File: src/rtl/uart_tx_arbiter.sv
// Two-requester arbiter in front of a UART transmit FIFO. Owns the grant for a
// whole packet, alternates ownership on contention and revokes an idle grant.
module uart_tx_arbiter #(
  parameter int TIMEOUT = 1024
) (
  input  logic       clk,
  input  logic       reset,
  input  logic       req0,
  input  logic [7:0] data0,
  input  logic       last0,
  output logic       ack0,
  input  logic       req1,
  input  logic [7:0] data1,
  input  logic       last1,
  output logic       ack1,
  input  logic       tx_full,
  output logic       wr_uart,
  output logic [7:0] w_data,
  output logic       grant0,
  output logic       grant1,
  output logic       timeout_evt
);

  typedef enum logic [1:0] {
    IDLE = 2'd0,
    GNT0 = 2'd1,
    GNT1 = 2'd2
  } state_t;

  localparam logic [15:0] IDLE_LIMIT = 16'(TIMEOUT - 1);

  state_t      state_reg, state_next;
  logic        prio_reg, prio_next;     // 1 favours channel 1 on contention
  logic [15:0] idle_cnt_reg, idle_cnt_next;

  logic req_sel;
  logic last_sel;
  logic xfer;
  logic timeout_hit;

  // View of the channel that currently owns the UART; all zero in IDLE.
  always_comb begin
    req_sel  = 1'b0;
    last_sel = 1'b0;
    case (state_reg)
      GNT0: begin
        req_sel  = req0;
        last_sel = last0;
      end
      GNT1: begin
        req_sel  = req1;
        last_sel = last1;
      end
      default: begin
        req_sel  = 1'b0;
        last_sel = 1'b0;
      end
    endcase
  end

  assign xfer        = req_sel && !tx_full;
  assign timeout_hit = (state_reg != IDLE) && !req_sel && (idle_cnt_reg == IDLE_LIMIT);

  always_ff @(posedge clk or posedge reset) begin
    if (reset) begin
      state_reg    <= IDLE;
      prio_reg     <= 1'b0;
      idle_cnt_reg <= '0;
    end else begin
      state_reg    <= state_next;
      prio_reg     <= prio_next;
      idle_cnt_reg <= idle_cnt_next;
    end
  end

  always_comb begin
    state_next    = state_reg;
    prio_next     = prio_reg;
    idle_cnt_next = idle_cnt_reg;
    case (state_reg)
      IDLE: begin
        idle_cnt_next = '0;
        if (req0 && req1) begin
          state_next = prio_reg ? GNT1 : GNT0;
        end else if (req0) begin
          state_next = GNT0;
        end else if (req1) begin
          state_next = GNT1;
        end
      end
      GNT0, GNT1: begin
        // A stalled byte (tx_full) keeps req high, so it never counts as idle.
        if (req_sel) begin
          idle_cnt_next = '0;
        end else begin
          idle_cnt_next = idle_cnt_reg + 16'd1;
        end
        if ((xfer && last_sel) || timeout_hit) begin
          state_next = IDLE;
          prio_next  = (state_reg == GNT0);
        end
      end
      default: begin
        state_next = IDLE;
      end
    endcase
  end

  always_comb begin
    grant0      = (state_reg == GNT0);
    grant1      = (state_reg == GNT1);
    wr_uart     = xfer;
    ack0        = xfer && (state_reg == GNT0);
    ack1        = xfer && (state_reg == GNT1);
    timeout_evt = timeout_hit;
    case (state_reg)
      GNT0:    w_data = data0;
      GNT1:    w_data = data1;
      default: w_data = 8'h00;
    endcase
  end

endmodule

File: config.mk
export PLATFORM = asap7
export DESIGN_NAME = uart_tx_arbiter
export DESIGN_NICKNAME = d
export VERILOG_FILES = /design/src/rtl/uart_tx_arbiter.sv
export SDC_FILE = /design/constraint.sdc
export NUM_CORES = 1
export LEC_CHECK = 0
export BUFFER_PORTS_ARGS = -buffer_cell BUFx2_ASAP7_75t_R
export CAP_MARGIN = 20
export CELL_PAD_IN_SITES_DETAIL_PLACEMENT = 1
export CELL_PAD_IN_SITES_GLOBAL_PLACEMENT = 1
export CORE_ASPECT_RATIO = 2
export CORE_MARGIN = 1.5
export CORE_UTILIZATION = 41
export CORNER = BC
export CTS_CLUSTER_SIZE = 30
export DETAILED_ROUTE_END_ITERATION = 12
export GPL_TIMING_DRIVEN = 0
export PLACE_DENSITY = 0.89
export SYNTH_ARGS = -nofsm -noshare
export SYNTH_HDL_FRONTEND = slang
export SYNTH_SLANG_ARGS = --single-unit
File: constraint.sdc
# times in ps, capacitances in fF
create_clock -name clk -period 290 [get_ports clk]
set_clock_uncertainty 10 [all_clocks]
set_input_delay 29 -clock clk [delete_from_list [all_inputs] [get_ports clk]]
set_output_delay 29 -clock clk [all_outputs]
set_load 0.5 [all_outputs]
Yosys cells after proc, flatten, opt, wreduce, memory -nomap -nowiden
Cells that the tools add are included.

Add/sub/neg operators: 1. Multiply operators: 0. Div/mod/pow operators: 0. Magnitude comparators: 0. Equality and inequality tests: 5. Shifts and indexed selects: 0. Multiplexer cells: 11. Bitwise gates (word level): 0. Reductions and logical operators: 16.

Operator list (count): $pmux 16 s2 (1); $add 16x1->16 const B (1); $eq 16x10->1 const B (1); $mux 16 (1); $pmux 8 s2 (1); $mux 2 (5); $logic_and 1x1->1 (7); $ne 4x4->1 const B (1); $pmux 1 s2 (2); $pmux 2 s2 (1); $reduce_and 2->1 (2); $reduce_bool 2->1 (2); $eq 2x1->1 const B (1); $eq 2x2->1 const B (1); $logic_not 1->1 (2); $logic_not 2->1 (1); $ne 2x2->1 const B (1); $reduce_or 2->1 (1); $logic_or 1x1->1 (1).

Register bits after elaboration: 19. Bits in latches: 0. RAM bits: 0. Memory bits (read-only): 0. Input bits: 23. Logic and storage cells: 36. Memories kept: 0.

Longest topological paths before layout
Gate-level depths: netlist (run 1).

Depth after elaboration: 8. Gate-level depth with buffers: 7.

Worst setup path before layout (run 1)
OpenSTA, ideal clock, no wires.

Kind: reg-to-reg. Start: register idle_cnt_reg[0]. End: register idle_cnt_reg[15]. Arrival time: 191.3 ps. Path slack: 74.1 ps. Stages on the path, launching flop included: 6. Cells stage by stage: DFFASRHQNx1 > OR4x1 > OR4x1 > OR4x1 > XOR2x2 > AND2x2.

Cells in the longest elaborated chain, start to end: 3.

RTL lines: from (decl) (RTL line 34) `logic [15:0] idle_cnt_reg, idle_cnt_next;`; from (signal assigned) (RTL line 72) `idle_cnt_reg <= idle_cnt_next;`; $add 16x1->16 (RTL line 96) `idle_cnt_next = idle_cnt_reg + 16'd1;`; $mux 16 (RTL line 93) `if (req_sel) begin`; $pmux 16 s2 (RTL line 80) `case (state_reg)`.

Every way passes these cells. A chain may end at the register's enable or synchronous reset.

Final worst setup path (run 1)
Start: register state_reg[0]. End: output timeout_evt.

Cells in the longest elaborated chain, start to end: 5.

RTL lines: from (decl) (RTL line 32) `state_t state_reg, state_next;`; from (signal assigned) (RTL line 70) `state_reg <= state_next;`; $eq 2x2->1 / $eq 2x1->1 (equally long branches) (RTL line 45) `case (state_reg)`; $pmux 1 s2 (RTL line 45); $logic_not 1->1 (RTL line 62) `assign timeout_hit = (state_reg != IDLE) && !req_sel && (idle_cnt_reg == IDLE_LIMIT);`; $logic_and 1x1->1 * (2 in series) (RTL line 62); to (decl) (RTL line 21) `output logic timeout_evt`.

Every way passes the cells marked *; elsewhere a longest branch is shown, timed or not.

==> results of run 1 <==
==> critical path: cells and delay by family (launching register included) <==
family	cells	cell delay (ps)
compound gates	1	30
buf+inv	3	40
flops	1	42
simple gates	3	72
==> how the worst min path moves through the flow <==
stage                     from              end  slack [ps]  cells past startpoint
2_1_floorplan             req0     state_reg[0]          24                      1
3_3_place_gp   idle_cnt_reg[7]  idle_cnt_reg[7]          39                      2
3_5_place_dp   idle_cnt_reg[7]  idle_cnt_reg[7]          39                      2
4_1_cts                   req0     state_reg[0]         0.5                      2
5_1_grt                  reset  idle_cnt_reg[2]           9                      2
6_report                 reset  idle_cnt_reg[2]           8                      2
==> through the flow <==
step | total power (W) | hold slack [ps] | setup WS, ps
CTS | 0.000332 | 0.510 | 30.9
global route | 0.000346 | 8.74 | 23.5
global placement | 0.000280 | 39.1 | 65.4
floorplan | 0.000228 | 23.5 | 74.1
finish | 0.000330 | 8.44 | 31.9
detailed placement | 0.000284 | 38.7 | 63.1
==> layout by cell type, fill, tap and decap left out, types with 5 or more instances in the layout <==
cell type	synthesis	final
AND2x2_ASAP7_75t_R	7	7
AND3x1_ASAP7_75t_R	12	12
AO22x1_ASAP7_75t_R	8	8
BUFx2_ASAP7_75t_R	5	46
DFFASRHQNx1_ASAP7_75t_R	19	19
INVx1_ASAP7_75t_R	8	8
NAND2x1_ASAP7_75t_R	10	10
OAI21x1_ASAP7_75t_R	5	5
OR3x1_ASAP7_75t_R	7	7
OR4x1_ASAP7_75t_R	9	9
TIEHIx1_ASAP7_75t_R	1	19
==> logic make-up (layout without fill, tap and decap cells) <==
logic type / count (synthesis) / in the layout
buffers and inverters: 17 / 58
xor gates and xnor gates: 4 / 4
DFF: 19 / 19
other: 1 / 19
AOI/OAI and AO/OA: 25 / 25
and+or+nand+nor: 54 / 54
==> final cells by class <==
class / instances / share of cell area
flip-flops and latches: 19 / 0.318
tie cells: 19 / 0.0367
well taps: 66 / 0.0849
clock buffers: 4 / 0.0129
repair buffers: 37 / 0.119
inverters: 8 / 0.0154
plain buffers: 9 / 0.0328
multi-input cells: 83 / 0.380
==> where the power goes <==
group / switching (W) / internal (W) / total, W
clock network: 0.0000296 / 0.0000185 / 0.0000481
registers: 0.00000889 / 0.0000783 / 0.0000872
logic: 0.0000967 / 0.0000981 / 0.000195
total: 0.000135 / 0.000195 / 0.000330
==> metal layers <==
layer | vias to the layer above | routed length (um)
M1 | 525 | -
M2 | 737 | 122
M3 | 57 | 230
M4 | 29 | 16
M5 | 0 | 40
M6 | 0 | 0
M7 | - | 0
==> flow_summary.json, run 1 <==
{
  "outcome": "finished clean",
  "basic_gate_share_of_the_synthesized_area_counting_and_or_nand_and_nor_cells": 0.290,
  "final_cells": 245,
  "area_growth_syn_to_layout_pct": 33.6,
  "finalSetupTns_ps": 0,
  "fillCellCount": 317,
  "synthDominantAreaCellType": "DFFASRHQNx1_ASAP7_75t_R",
  "slowest_stage": "DFFASRHQNx1_ASAP7_75t_R",
  "fmax_ghz": 3.87,
  "multi_input_area_sq_um": 8.62,
  "synth-compound-area-share": 0.181,
  "routedWlPerCell_um": 1.67,
  "antenna_cells": 0,
  "tightest_slew_ps": 120,
  "critPathLaunch": "state_reg[0]",
  "regToRegSetupSlack_ps": 61,
  "boundaryPins": 37,
  "post-route-drc-count": 0,
  "cts_num_sinks": 19,
  "ff2ff_path_depth": 5,
  "max-cap-violations": 0,
  "ys_warn_count": 1,
  "fp.dieH_um": 12.1,
  "largest_register_ffs": 16,
  "grt_setup_unrepaired": "false",
  "first_global_vias": 1452,
  "post_dp_cell_area_sq_um": 22.3,
  "setup.worst_path.start_class": "register",
  "share_of_synthesized_area_occupied_by_flip_flops_and_latches": 0.425,
  "route.antenna.remaining_nets": 0,
  "timing.critical_path.arrival_ps": 219,
  "viasPerCell": 5.50,
  "synth.top_cells.by_area": "DFFASRHQNx1_ASAP7_75t_R 42%, AND3x1_ASAP7_75t_R 6.2%, AO22x1_ASAP7_75t_R 6.2%, OR4x1_ASAP7_75t_R 5.4%, NAND2x1_ASAP7_75t_R 5.2%",
  "synth-seq-cells": 19,
  "grt_util_all_layers": 0.0564,
  "placed_cells_incl_taps": 240,
  "critPathMaxFanout": 9,
  "pins_over_their_slew_limit": 0,
  "path_cells": "BUFx3 > AND2x2 > OR4x1 > AO221x1 > OR4x1 > INVx1 > BUFx2",
  "power-per-cell-area_mw_per_mm2": 14600,
  "syn_area_sq_um": 17.0,
  "register_area_sq_um": 7.20,
  "synth-adder-area-share": 0,
  "busiest_layer": "M3",
  "cp.required_ps": 251,
  "clkLatencyLatePin_ps": 34,
  "cp-endpoint": "timeout_evt",
  "ctsLongestPathBuffers": 2,
  "tritoncts.num_buffers": 3,
  "clock_tree.htree_level_count": 1,
  "tritoncts": "built",
  "finalWorstPathRequiredPeriod_ps": 258,
  "vdd.ir_drop.worst_uv": 5950,
  "setup_viol": 0,
  "setup.worst_path.end_class": "primary output",
  "synth.most_common_cell": "DFFASRHQNx1_ASAP7_75t_R",
  "hold_violations": 0,
  "grtUsagem4": 0.0112,
  "placement_rows": 33,
  "ys_top_cells_by_count": "19 x DFFASRHQNx1_ASAP7_75t_R, 12 x AND3x1_ASAP7_75t_R, 10 x NAND2x1_ASAP7_75t_R, 9 x OR4x1_ASAP7_75t_R",
  "reg_to_reg_startpoint": "idle_cnt_reg[0]",
  "dp_hpwl_um": 349,
  "setup.worst_path.class": "reg -> out",
  "floorplan.die_area_sq_um": 91.3,
  "detail_route.iter0.violations": 14,
  "r2r_end": "idle_cnt_reg[15]",
  "timing.hold.worst.class": "in -> async",
  "gpl.final_weighted_congestion": 0.475,
  "grtUsagem2": 0.0909,
  "x_dimension_of_the_die_um": 7.55,
  "grt_first_pass_wirelength_um": 674,
  "floorplan.initialDensity": 0.425,
  "number_of_search_and_repair_iterations_in_the_first_detailed_routing_pass": 3,
  "crit_path_frequent_cell": "OR4x1_ASAP7_75t_R",
  "maximum_single_stage_delay_on_the_critical_path_ps": 42,
  "synth_comb_area_leader": "simple AND/OR/NAND/NOR gates",
  "ys_async_sr_fraction": 1.00,
  "netlist-cell-type-count": 26,
  "drive_above_1_share": 0.391,
  "timing.max_slew.rel_slack": 0.626,
  "post_synthesis_instance_total": 120,
  "layout_nets": 203,
  "grt_start_max_net_pins": 20,
  "hold_buffer_count_at_cts": 0,
  "post-synth-top-area-fraction": 0.425,
  "clock_edge_transition_at_the_registers_on_the_reported_setup_and_hold_paths_ps": 22,
  "post_synth_xor_area_fraction": 0.0378,
  "grt_overflow": 0,
  "synth_flop_cell": "DFFASRHQNx1_ASAP7_75t_R",
  "post_route_cell_area_sq_um": 22.7,
  "leakage_nw": 10.2,
  "vias": 1348,
  "clk_root_buffer_cell": "BUFx2_ASAP7_75t_R",
  "post_cts.resized_instances": 0,
  "finalWirelength_um": 410,
  "cts_setup_buffers": 0,
  "finish.utilization": 0.567,
  "floorplan.core_area_sq_um": 39.9,
  "placement.io_buffers": 36,
  "min_period_over_period": 0.890,
  "grt_use_m3": 0.135,
  "post_synth.cell_area_avg_sq_um": 0.141
}
Power figures use the tool's default switching activity.
==> run 2: changes to the inputs <==
--- a/config.mk
+++ b/config.mk
@@ -5,18 +5,19 @@
 export SDC_FILE = /design/constraint.sdc
 export NUM_CORES = 1
 export LEC_CHECK = 0
+export ABC_AREA = 1
 export BUFFER_PORTS_ARGS = -buffer_cell BUFx2_ASAP7_75t_R
 export CAP_MARGIN = 20
 export CELL_PAD_IN_SITES_DETAIL_PLACEMENT = 1
 export CELL_PAD_IN_SITES_GLOBAL_PLACEMENT = 1
 export CORE_ASPECT_RATIO = 2
 export CORE_MARGIN = 1.5
-export CORE_UTILIZATION = 41
+export CORE_UTILIZATION = 42
 export CORNER = BC
 export CTS_CLUSTER_SIZE = 30
 export DETAILED_ROUTE_END_ITERATION = 12
 export GPL_TIMING_DRIVEN = 0
-export PLACE_DENSITY = 0.89
+export PLACE_DENSITY = 0.9
 export SYNTH_ARGS = -nofsm -noshare
 export SYNTH_HDL_FRONTEND = slang
 export SYNTH_SLANG_ARGS = --single-unit
==> run 2 against run 1 <==
Utilization fell by 1.1 points. Cell count rose by 20%. Fmax rose by 8.5%. Non-clock buffer count fell by 7. Largest cell class unchanged.
==> flow_summary.json, run 2 <==
{
  "gpl.final_weighted_congestion": 0.486,
  "tritoncts": "built",
  "dp_hpwl_um": 400,
  "leakage_nw": 12.2,
  "synth_flop_cell": "DFFASRHQNx1_ASAP7_75t_R",
  "first_global_vias": 1629,
  "ctsLongestPathBuffers": 2,
  "route.antenna.remaining_nets": 0,
  "finalWirelength_um": 451,
  "r2r_end": "idle_cnt_reg[9]",
  "clock_tree.htree_level_count": 1,
  "dr_wl_m3_um": 256,
  "maximum_single_stage_delay_on_the_critical_path_ps": 65,
  "m4_length_um": 36,
  "finish.utilization": 0.556,
  "fmax_ghz": 4.20,
  "clkLatencyLatePin_ps": 33,
  "cts_num_sinks": 19,
  "floorplan.initialDensity": 0.435,
  "area_growth_syn_to_layout_pct": 27.9,
  "clk_root_buffer_cell": "BUFx2_ASAP7_75t_R",
  "layout.cells.most_common_list": "41 x BUFx2_ASAP7_75t_R, 25 x NOR2x1_ASAP7_75t_R, 23 x NAND2x1_ASAP7_75t_R",
  "ff2ff_path_depth": 7,
  "vias": 1501,
  "floorplan.core_area_sq_um": 47.8,
  "routedWlPerCell_um": 1.54,
  "post-route-drc-count": 0,
  "setup.worst_path.end_class": "primary output",
  "slowest_stage": "DFFASRHQNx1_ASAP7_75t_R",
  "fillCellCount": 394,
  "fp.dieH_um": 12.9,
  "grt_first_pass_wirelength_um": 735,
  "tritoncts.num_buffers": 3,
  "grt_util_all_layers": 0.0553,
  "hold_buffer_count_at_cts": 0,
  "layout_nets": 245,
  "fin_total_pwr_w": 0.000392,
  "cp.required_ps": 251,
  "setup.worst_path.start_class": "register",
  "synth-seq-cells": 19,
  "viasPerCell": 5.12,
  "finalWorstPathRequiredPeriod_ps": 238,
  "hold_violations": 0,
  "x_dimension_of_the_die_um": 7.97,
  "placement.setup.worst_slack_ps": 78.3,
  "cts_setup_buffers": 0,
  "post-synth-top-area-fraction": 0.347,
  "timing.max_slew.rel_slack": 0.633,
  "netlist-cell-type-count": 30,
  "pins_over_their_slew_limit": 0,
  "min_period_over_period": 0.821,
  "grt_overflow": 0,
  "post_synth.cell_area_avg_sq_um": 0.127,
  "placement_rows": 36,
  "post_synthesis_instance_total": 163,
  "top_routing_layer_in_use": "M5",
  "tightest_slew_ps": 117,
  "regToRegSetupSlack_ps": 75,
  "critPathMaxFanout": 5,
  "grt_setup_unrepaired": "false",
  "detail_route.wirelength.m2_um": 154,
  "ys_async_sr_fraction": 1.00,
  "setup.worst_path.class": "reg -> out",
  "detail_route.iter0.violations": 12,
  "clock_edge_transition_at_the_registers_on_the_reported_setup_and_hold_paths_ps": 24,
  "post_cts.resized_instances": 0,
  "outcome": "finished clean",
  "ys_warn_count": 1,
  "least_setup_slack_across_all_paths_after_layout_ps": 52.0,
  "number_of_search_and_repair_iterations_in_the_first_detailed_routing_pass": 2,
  "synthDominantAreaCellType": "DFFASRHQNx1_ASAP7_75t_R",
  "vdd.ir_drop.worst_uv": 4840,
  "largest_register_ffs": 16,
  "final.hold.worst_slack_ps": 7.92,
  "finalSetupTns_ps": 0,
  "path_cells": "INVx2 > NOR2x2 > NAND2x2 > AND5x1 > BUFx2",
  "power-per-cell-area_mw_per_mm2": 14700,
  "syn_area_sq_um": 20.8,
  "ys_top_cells_by_count": "25 x NOR2x1_ASAP7_75t_R, 23 x NAND2x1_ASAP7_75t_R, 21 x INVx1_ASAP7_75t_R, 19 x DFFASRHQNx1_ASAP7_75t_R, 10 x AND3x1_ASAP7_75t_R",
  "synth.top_cells.by_area": "DFFASRHQNx1_ASAP7_75t_R 35%, NOR2x1_ASAP7_75t_R 11%, NAND2x1_ASAP7_75t_R 9.7%, AO22x1_ASAP7_75t_R 5.1%, OAI21x1_ASAP7_75t_R 4.5%",
  "reg_to_reg_startpoint": "state_reg[1]",
  "boundaryPins": 37,
  "synth.most_common_cell": "NOR2x1_ASAP7_75t_R",
  "max-cap-violations": 0,
  "mostFrequentLayoutCell": "BUFx2_ASAP7_75t_R",
  "grt_start_max_net_pins": 20,
  "floorplan.die_area_sq_um": 103,
  "timing.hold.worst.class": "in -> async",
  "share_of_synthesized_area_occupied_by_flip_flops_and_latches": 0.347,
  "drive_above_1_share": 0.312,
  "setup_viol": 0,
  "antenna_cells": 0,
  "timing.critical_path.arrival_ps": 199,
  "placement.io_buffers": 36
}
run 2: changes by cell type after synthesis, sizes merged, moves of 4 or more:
cell / before / now
AO21: 2 / 6
BUF: 9 / 3
INV: 8 / 25
NAND2: 10 / 26
NOR2: 1 / 28
OR3: 7 / 0
OR4: 9 / 2
run 2: area by class of cell:
type	count	area, sq um	share of cell area
well taps	72	2.10	0.0790
inverters	25	1.17	0.0439
multi-input cells	115	12.1	0.454
plain buffers	3	0.306	0.0115
flip-flops and latches	19	7.20	0.271
tie cells	19	0.831	0.0313
repair buffers	36	2.62	0.0987
clock buffers	4	0.292	0.0110
run 2: cells by family (layout without fill, tap and decap cells):
logic type	after synthesis	after routing	share of synthesized area
and+or+nand+nor	79	79	0.371
AOI/OAI and AO/OA	33	33	0.187
buffers and inverters	28	68	0.0709
DFF	19	19	0.347
xor gates and xnor gates	3	3	0.0232
other	1	19	0.00211
run 2: worst max-delay path by stage:
stage / from / cells past startpoint / slack [ps] / to
6_report: state_reg[1] / 5 / 52 / timeout_evt
5_1_grt: state_reg[1] / 5 / 45 / timeout_evt
2_1_floorplan: state_reg[1] / 8 / 93 / prio_reg
3_5_place_dp: state_reg[1] / 8 / 78 / state_reg[1]
3_3_place_gp: state_reg[1] / 7 / 79 / idle_cnt_reg[9]
4_1_cts: state_reg[1] / 5 / 52 / timeout_evt
run 2: routing by layer:
layer,track usage,vias to the layer above
M1,-,625
M2,0.105,813
M3,0.136,60
M4,0.0104,3
M5,0.0107,0
M6,0,0
M7,0,-
run 2: where the power goes:
group / switching, W / internal (W) / leakage (nW)
clock: 0.0000294 / 0.0000185 / 0.174
combinational: 0.000148 / 0.000103 / 10.1
sequential: 0.0000121 / 0.0000809 / 1.95
total: 0.000190 / 0.000202 / 12.2
run 2: worst max-delay path: cells and delay by family, from the launching register on:
family | cells | cell delay (ps)
buffers and inverters | 2 | 35
AND/OR/NAND/NOR | 3 | 63
flip-flops | 1 | 65
run 2: per-stage QoR:
step | instances | cell area, sq um
floorplan | 181 | 21.6
global placement | 289 | 26.3
detailed placement | 289 | 26.3
CTS | 293 | 26.6
global route | 293 | 26.6
finish | 293 | 26.6
